$ cat src/rtl/fsk_pkg.sv
// Shared constants and types for the FSK frame scheduler.
// Optional parity bit is controlled by the macro FSK_FRAME_PARITY_EN.
package fsk_pkg;

    // Frame header, transmitted MSB first: 1,1,0
    localparam logic [2:0] HDR     = 3'b110;
    localparam int         HDR_LEN = 3;

`ifdef FSK_FRAME_PARITY_EN
    localparam int PAR_LEN = 1;
`else
    localparam int PAR_LEN = 0;
`endif

    typedef enum logic {
        IDLE = 1'b0,
        SEND = 1'b1
    } state_e;

    // Total frame length in bit-cycles for a given payload width
    function automatic int frame_len(input int data_w);
        return HDR_LEN + data_w + PAR_LEN;
    endfunction

endpackage

$ cat src/rtl/fsk_rr_arb.sv
// Round-robin arbiter: search starts just above last_grant and wraps.
module fsk_rr_arb #(
    parameter int NUM_REQ = 4,
    parameter int IDX_W   = $clog2(NUM_REQ)
) (
    input  logic [NUM_REQ-1:0] req,
    input  logic [IDX_W-1:0]   last_grant,
    output logic [NUM_REQ-1:0] grant,
    output logic [IDX_W-1:0]   idx,
    output logic               any
);

    logic [IDX_W-1:0] cand;

    // First requester found walking upward from last_grant+1 wins
    always_comb begin
        grant = '0;
        idx   = '0;
        any   = 1'b0;
        cand  = '0;
        for (int off = 1; off <= NUM_REQ; off++) begin
            cand = IDX_W'((int'(last_grant) + off) % NUM_REQ);
            if (!any && req[cand]) begin
                any         = 1'b1;
                grant[cand] = 1'b1;
                idx         = cand;
            end
        end
    end

endmodule

$ cat src/rtl/fsk_frame_sched.sv
// FSK frame scheduler: arbitrates requesters round-robin and serialises
// header, payload (LSB first) and optional parity, back-to-back.
// Parity bit appended when FSK_FRAME_PARITY_EN is defined.
module fsk_frame_sched
    import fsk_pkg::*;
#(
    parameter int NUM_REQ = 4,
    parameter int DATA_W  = 4
) (
    input  logic                       clk,
    input  logic                       reset,
    input  logic [NUM_REQ-1:0]         req,
    input  logic [NUM_REQ*DATA_W-1:0]  req_data,
    output logic [NUM_REQ-1:0]         ack,
    output logic                       ser_out,
    output logic                       ser_valid,
    output logic                       frame_start,
    output logic [$clog2(NUM_REQ)-1:0] owner,
    output logic                       busy
);

    localparam int IDX_W = $clog2(NUM_REQ);
    localparam int FL    = frame_len(DATA_W);
    localparam int CNT_W = $clog2(FL);

    state_e              state_q, state_d;
    logic [CNT_W-1:0]    cnt_q, cnt_d;
    logic [DATA_W-1:0]   payload_q, payload_d;
    logic [IDX_W-1:0]    last_q, last_d;
    logic [IDX_W-1:0]    owner_q, owner_d;
    logic [NUM_REQ-1:0]  ack_q, ack_d;
    logic                ser_out_q, ser_out_d;
    logic                ser_valid_q, ser_valid_d;
    logic                frame_start_q, frame_start_d;

    logic [NUM_REQ-1:0]  arb_grant;
    logic [IDX_W-1:0]    arb_idx;
    logic                arb_any;
    logic [DATA_W-1:0]   sel_payload;
    logic [FL-1:0]       frame_vec;
    logic                grant_ok;

    // Frame laid out so that bit k of the vector is sent in bit-cycle k
    function automatic logic [FL-1:0] build_frame(input logic [DATA_W-1:0] p);
`ifdef FSK_FRAME_PARITY_EN
        return {^p, p, HDR[0], HDR[1], HDR[2]};
`else
        return {p, HDR[0], HDR[1], HDR[2]};
`endif
    endfunction

    fsk_rr_arb #(.NUM_REQ(NUM_REQ), .IDX_W(IDX_W)) u_arb (
        .req        (req),
        .last_grant (last_q),
        .grant      (arb_grant),
        .idx        (arb_idx),
        .any        (arb_any)
    );

    // Payload of the arbitration winner
    always_comb begin
        sel_payload = '0;
        for (int i = 0; i < NUM_REQ; i++)
            if (arb_grant[i]) sel_payload = req_data[i*DATA_W +: DATA_W];
    end

    // Next state: arbitrate in IDLE or on the last bit, otherwise shift out
    always_comb begin
        state_d       = state_q;
        cnt_d         = cnt_q;
        payload_d     = payload_q;
        last_d        = last_q;
        owner_d       = owner_q;
        ack_d         = '0;
        ser_out_d     = 1'b0;
        ser_valid_d   = 1'b0;
        frame_start_d = 1'b0;
        frame_vec     = build_frame(payload_q);
        grant_ok      = (state_q == IDLE) || (cnt_q == CNT_W'(FL - 1));
        if (grant_ok) begin
            cnt_d = '0;
            if (arb_any) begin
                state_d       = SEND;
                payload_d     = sel_payload;
                last_d        = arb_idx;
                owner_d       = arb_idx;
                ack_d         = arb_grant;
                frame_start_d = 1'b1;
                ser_valid_d   = 1'b1;
                ser_out_d     = HDR[HDR_LEN-1];
            end else begin
                state_d = IDLE;
            end
        end else begin
            cnt_d       = cnt_q + CNT_W'(1);
            ser_valid_d = 1'b1;
            ser_out_d   = frame_vec[cnt_d];
        end
    end

    // State and registered outputs; reset abandons any frame in flight
    always_ff @(posedge clk or negedge reset) begin
        if (!reset) begin
            state_q       <= IDLE;
            cnt_q         <= '0;
            payload_q     <= '0;
            last_q        <= IDX_W'(NUM_REQ - 1);
            owner_q       <= '0;
            ack_q         <= '0;
            ser_out_q     <= 1'b0;
            ser_valid_q   <= 1'b0;
            frame_start_q <= 1'b0;
        end else begin
            state_q       <= state_d;
            cnt_q         <= cnt_d;
            payload_q     <= payload_d;
            last_q        <= last_d;
            owner_q       <= owner_d;
            ack_q         <= ack_d;
            ser_out_q     <= ser_out_d;
            ser_valid_q   <= ser_valid_d;
            frame_start_q <= frame_start_d;
        end
    end

    assign ack         = ack_q;
    assign ser_out     = ser_out_q;
    assign ser_valid   = ser_valid_q;
    assign frame_start = frame_start_q;
    assign owner       = owner_q;
    assign busy        = (state_q == SEND);

endmodule

$ cat config.mk
export PLATFORM = asap7
export DESIGN_NAME = fsk_frame_sched
export DESIGN_NICKNAME = d
export VERILOG_FILES = /design/src/rtl/fsk_pkg.sv /design/src/rtl/fsk_rr_arb.sv /design/src/rtl/fsk_frame_sched.sv
export SDC_FILE = /design/constraint.sdc
export NUM_CORES = 1
export LEC_CHECK = 0
export ABC_AREA = 1
export BUFFER_PORTS_ARGS = -buffer_cell BUFx4_ASAP7_75t_R
export CAP_MARGIN = 5
export CORE_MARGIN = 1.5
export CORE_UTILIZATION = 60
export CORNER = TC
export CTS_CLUSTER_SIZE = 14
export DETAILED_ROUTE_END_ITERATION = 12
export PLACE_DENSITY = 0.95
export SYNTH_ARGS = -nofsm -noshare
export SYNTH_HDL_FRONTEND = slang
export SYNTH_SLANG_ARGS = --single-unit
$ cat constraint.sdc
# times in ps, capacitances in fF
create_clock -name clk -period 850 [get_ports clk]
set_clock_uncertainty 20 [all_clocks]
set_input_delay 85 -clock clk [delete_from_list [all_inputs] [get_ports clk]]
set_output_delay 85 -clock clk [all_outputs]
set_load 5 [all_outputs]
## After elaboration in Yosys (flattened, before gate mapping)

Cells that the tools add are included.

- Register bits after elaboration: 19
- Latch bits: 0
- Memory bits (writable): 0
- ROM bits: 0
- Input bits: 22
- Output and inout port bits: 10
- Word-level logic and storage cells: 81
- Memories: 0

- Add/subtract/negate cells: 5
- $mul: 0
- Divide/modulo/power cells: 0
- $lt $le $gt $ge: 9
- Equality and inequality tests: 1
- Shifts and indexed selects: 0
- Multiplexer cells: 41
- Bitwise gates (word level): 4
- Reduce and logical (&&, ||, !) cells: 12

Operators with widths:

| operator | count |
|---|---|
| 4-bit 2-to-1 mux | 10 |
| 1-bit 2-to-1 mux | 17 |
| 2-bit by 3-bit < comparator with 1-bit output (second input constant) | 4 |
| 4-bit bitwise OR | 3 |
| 1-bit binary-select mux with 2-bit select | 4 |
| 1-bit demux with 2-bit select | 4 |
| 2-bit by 1-bit >= comparator with 1-bit output (second input constant) | 4 |
| 2-bit 2-to-1 mux | 4 |
| 1-bit logical AND | 7 |
| 2-bit by 1-bit adder with 2-bit output (second input constant) | 2 |
| 2-bit adder (second input constant) | 2 |
| 3-bit by 4-bit < comparator with 1-bit output (second input constant) | 1 |
| 3-bit by 1-bit adder with 3-bit output (second input constant) | 1 |
| 1-bit binary-select mux with 3-bit select | 1 |
| 3-bit equality test (second input constant) | 1 |
| 1-bit zero test | 3 |
| 3-bit 2-to-1 mux | 1 |
| 2-bit AND reduction | 1 |
| 1-bit logical OR | 1 |
| 1-bit inverter | 1 |

## Longest topological paths before layout

- Word-level depth: 17
- Mapped depth: 12

## Cells and area by module

Synthesis repeated with hierarchy kept, for this count alone.

- Cells, all modules: 200
- Area total of the unflattened synthesis: 24.844 um^2

By module, submodules not included:

| module | instances | cells each | area each (um^2) | seq. area each (um^2) |
|---|---|---|---|---|
| fsk_frame_sched | 1 | 116 | 15.863 | 7.203 |
| fsk_rr_arb | 1 | 84 | 8.981 | 0.000 |

## Worst setup path after synthesis

No wires, ideal clock.

- Kind: reg-to-reg
- From: register last_q[0]
- To: register payload_q[0]
- Library setup time: 22.3 ps
- Arrival time: 310.9 ps
- Required time: 807.7 ps
- Slack: 496.8 ps
- Cell stages (with the launch flop): 10
- Clock period less this slack: 353.2 ps
- Cells stage by stage: DFFASRHQNx1 -> BUFx12f -> XNOR2x1 -> OAI21x1 -> OAI21x1 -> OR4x1 -> NAND2x2 -> BUFx12f -> AOI21x1 -> AOI21x1

- Word-level cells in the longest chain between the ends: 17

Ends and longest elaborated chain:

| item | line | text |
|---|---|---|
| start: declaration | fsk_frame_sched.sv:29 | `logic [IDX_W-1:0] last_q, last_d;` |
| start signal: assignment | fsk_frame_sched.sv:107 | `last_q <= IDX_W'(NUM_REQ - 1);` |
| start signal: assignment | fsk_frame_sched.sv:117 | `last_q <= last_d;` |
| parallel branches: the longest is 17 deep, another holds 2-bit by 3-bit < comparator with 1-bit output | -- |  |
| end signal: assignment | fsk_frame_sched.sv:116 | `payload_q <= payload_d;` |
| end: declaration | fsk_frame_sched.sv:28 | `logic [DATA_W-1:0] payload_q, payload_d;` |

Parallel ways; which one is timed is not known. The select of a mux whose other input is x is not followed.
A chain may end at the register's enable or synchronous reset.

## Worst setup path after layout

- From: register last_q[0]
- To: register last_q[1]

- Word-level cells in the longest chain between the ends: 14

Ends and longest elaborated chain:

| item | line | text |
|---|---|---|
| 2-bit by 1-bit adder with 2-bit output | fsk_rr_arb.sv:22 | `cand = IDX_W'((int'(last_grant) + off) % NUM_REQ);` |
| 1-bit binary-select mux with 2-bit select | fsk_rr_arb.sv:23 | `if (!any && req[cand]) begin` |
| 1-bit 2-to-1 mux (not written as such) | fsk_rr_arb.sv:23 |  |
| 1-bit 2-to-1 mux | fsk_rr_arb.sv:23 |  |
| 1-bit zero test | fsk_rr_arb.sv:23 |  |
| 1-bit logical AND | fsk_rr_arb.sv:23 |  |
| 1-bit 2-to-1 mux | fsk_rr_arb.sv:23 |  |
| 1-bit zero test | fsk_rr_arb.sv:23 |  |
| 1-bit logical AND | fsk_rr_arb.sv:23 |  |
| 1-bit 2-to-1 mux | fsk_rr_arb.sv:23 |  |
| 1-bit zero test | fsk_rr_arb.sv:23 |  |
| 1-bit logical AND | fsk_rr_arb.sv:23 |  |
| 1-bit 2-to-1 mux | fsk_rr_arb.sv:23 |  |
| 2-bit AND reduction (no source line) | -- |  |

Several ways; a longest one is shown, not always the timed one. The select of a mux whose other input is x is not followed.

==> results_dict.tcl <==
set metrics [dict create \
    hp-class "input port to asynchronous set/reset pin" \
    grt_max_degree 20 \
    wl_um 379 \
    worst_pin_slew_ps 154 \
    period_minus_slack_ps 412 \
    drt_iter0_markers 10 \
    grt-ovfl-total 0 \
    ys_seq_area_share_pct 32.1 \
    synth.ff_latch_count 19 \
    start_util_pct 62.4 \
    clk_latency_ps 46 \
    maxCapViolCount 0 \
    path_max_fanout 15 \
    place_congestion 0.501 \
    fillCellCount 191 \
    reg2reg_from "last_q[0]" \
    num_vias 1519 \
    drt_pass1_iterations 2 \
    htreeDepth 1 \
    finalSetupTns_ps 0 \
    grt_pass1_vias 1522 \
    portBuffers 31 \
    placed_cells 260 \
    synth_cells 170 \
    multi_input_area_um2 12.8 \
    path_buf_inv 1 \
    wire_per_inst_um 1.44 \
    cts_tree "built" \
    yosysUniqueCellTypes 31 \
    crit_family "simple AND/OR/NAND/NOR gates" \
    grt_pass1_wl_um 638 \
    cts_setup_buffers 0 \
    reg2reg_depth 8 \
    vdd_drop_max_uv 3190 \
    die_area_um2 83.0 \
    ios 32 \
    cp.arrival_ps 435 \
    area_growth_pct 22.0 \
    drive_gt1_share_pct 32.3 \
    path_clk_slew_ps 34 \
    setup_viol 0 \
    p_leak_nw 19.5 \
    rsz0062_at_grt "no" \
    hold_viol_final 0 \
    place_hpwl_um 335 \
    crit_chain "NOR2x1 -> OAI21x1 -> OAI21x1 -> OR4x1 -> NAND2x2 -> INVx6 -> NAND2x2 -> OAI21x1" \
    rr_endpoint "last_q[1]" \
    rows 22 \
    relSlewSlack_pct 51.9 \
    syn_avg_cell_area_um2 0.132 \
    die_w_um 9.11 \
    fmax_ghz 2.43 \
    fin_crit_sh_pct 48.4 \
    cp_common_cell "OAI21x1" \
    cpPeakStageDelay_ps 128 \
    cts_resized 0 \
    die_height_um 9.11 \
    drv_slew 0 \
    core-area_um2 35.9 \
    ys_warn_count 1 \
    grt_usage_pct 6.05 \
    crit_required_ps 873 \
    worstSetupPathType "flip-flop to flip-flop" \
    routed_via_density 5.75 \
    critPathCaptureType "flip-flop" \
    cts_made_buffers 3 \
    antennaDiodeCount 0 \
    status "complete, no violations" \
    clockBufferDepth 2 \
    synth_area_um2 22.4 \
    r2r_slack_ps 438 \
    seqCellArea_um2 7.20 \
    cts_hold_buffers 0 \
    detail-route-antenna-nets 0 \
    clock-sinks 19 \
    fin_cells 264 \
    root_buffer "BUFx2" \
    slowest_stage "DFFASRHQNx1" \
    drcViolationCount 0 \
    layout.nets 243 \
    cp-start-kind "flip-flop" \
    cellPowerDensity_mw_per_mm2 9410 \
]
==> placed cells by master, fill, tap and decap left out, types with 2 or more instances in the layout <==
cell and instances:
AND2x4 4, NAND2x1 11, BUFx2 3, BUFx4 31, XOR2x2 2, AO21x1 7, NOR2x2 2, TIEHIx1 19
NAND2x2 7, DFFASRHQNx1 19, NOR2x1 17, INVx2 2, OAI21x1 21, OA21x2 6, AOI21x1 17, NAND3x1 2
INVx1 29, AND2x2 7
==> metal layers <==
| metal | global-route usage, % | wire, um | vias to the layer above |
|---|---|---|---|
| M7 | 0 | 0 | - |
| M6 | 0 | 0 | 0 |
| M5 | 2.28 | 16 | 0 |
| M4 | 1.02 | 36 | 23 |
| M3 | 14.0 | 207 | 77 |
| M2 | 11.8 | 118 | 806 |
| M1 | - | - | 613 |
==> kinds of logic (layout without fill, tap and decap cells) <==
family / count (synthesis) / in the layout / share of synthesized area (%)
AND/OR/NAND/NOR: 56 / 56 / 27.2
AO/OA/AOI/OAI: 53 / 53 / 26.4
buffers and inverters: 36 / 68 / 10.4
flip-flops: 19 / 19 / 32.1
XOR/XNOR: 5 / 5 / 3.71
other: 1 / 19 / 0.195
==> power by group <==
part	switching (mW)	total, mW	internal [mW]
clock	0.00816	0.0167	0.00857
combinational	0.110	0.183	0.0733
sequential	0.0140	0.0575	0.0435
total	0.132	0.257	0.125
==> Yosys cell counts <==
cell	n	area, um^2
AND2x2	7	0.612
AND2x4	4	0.583
AND3x1	1	0.0875
AO21x1	7	0.612
AO22x1	1	0.131
AOI21x1	17	1.98
BUFx10	1	0.204
BUFx12f	2	0.525
DFFASRHQNx1	19	7.20
INVx1	29	1.27
INVx2	2	0.117
INVx5	1	0.102
INVx6	1	0.117
NAND2x1	11	0.962
NAND2x2	7	1.02
NAND3x1	2	0.321
NAND3x2	1	0.292
NOR2x1	17	1.49
NOR2x2	2	0.292
NOR3x1	1	0.160
OA211x2	1	0.117
OA21x2	6	0.612
OAI21x1	21	2.45
OR2x2	1	0.0875
OR3x1	1	0.0875
OR4x1	1	0.102
TIEHIx1	1	0.0437
XNOR2x1	1	0.175
XNOR2x2	1	0.160
XOR2x1	1	0.175
XOR2x2	2	0.321
==> state kept, by name, indices dropped and copies added, names as in the netlist <==
name,flops
ack,4
payload_q,4
cnt_q,3
last_q,2
owner,2
busy,1
frame_start,1
ser_out,1
ser_valid,1
==> final cells by class <==
class	count	share of cell area [%]
tap	44	4.69
clock buffer	4	1.55
multi-input combinational	114	46.9
inverter	33	5.87
tie	19	3.04
timing repair buffer	31	11.6
sequential	19	26.3
==> metrics by stage <==
| step | util, % | instance area, um^2 | hold WS, ps | power, mW | setup WS [ps] |
|---|---|---|---|---|---|
| finish | 76.1 | 27.3 | 17.5 | 0.257 | 438 |
| global route | 76.1 | 27.3 | 16.8 | 0.267 | 424 |
| CTS | 76.1 | 27.3 | 19.3 | 0.258 | 438 |
| detailed placement | 74.9 | 26.9 | 37.4 | 0.242 | 442 |
| global placement | 74.9 | 26.9 | 37.2 | 0.240 | 447 |
| floorplan | - | 23.2 | 34.8 | 0.226 | 497 |
==> worst register-to-register path: cells and delay by family (launching register included) <==
family,cells,stage delay (ps)
and+or+nand+nor,4,166
DFF,1,128
AOI/OAI and AO/OA,3,72
buffers and inverters,1,24
==> how the worst max path moves through the flow <==
stage          startpoint            to  depth (start not counted)
5_1_grt         last_q[1]  payload_q[1]                         10
3_5_place_dp    last_q[0]      owner[0]                          7
2_1_floorplan   last_q[0]  payload_q[0]                          9
3_3_place_gp    last_q[0]      owner[1]                          7
6_report        last_q[0]     last_q[1]                          8
4_1_cts         last_q[0]     last_q[1]                          8
Note: power is estimated with default switching activity, not from simulation.
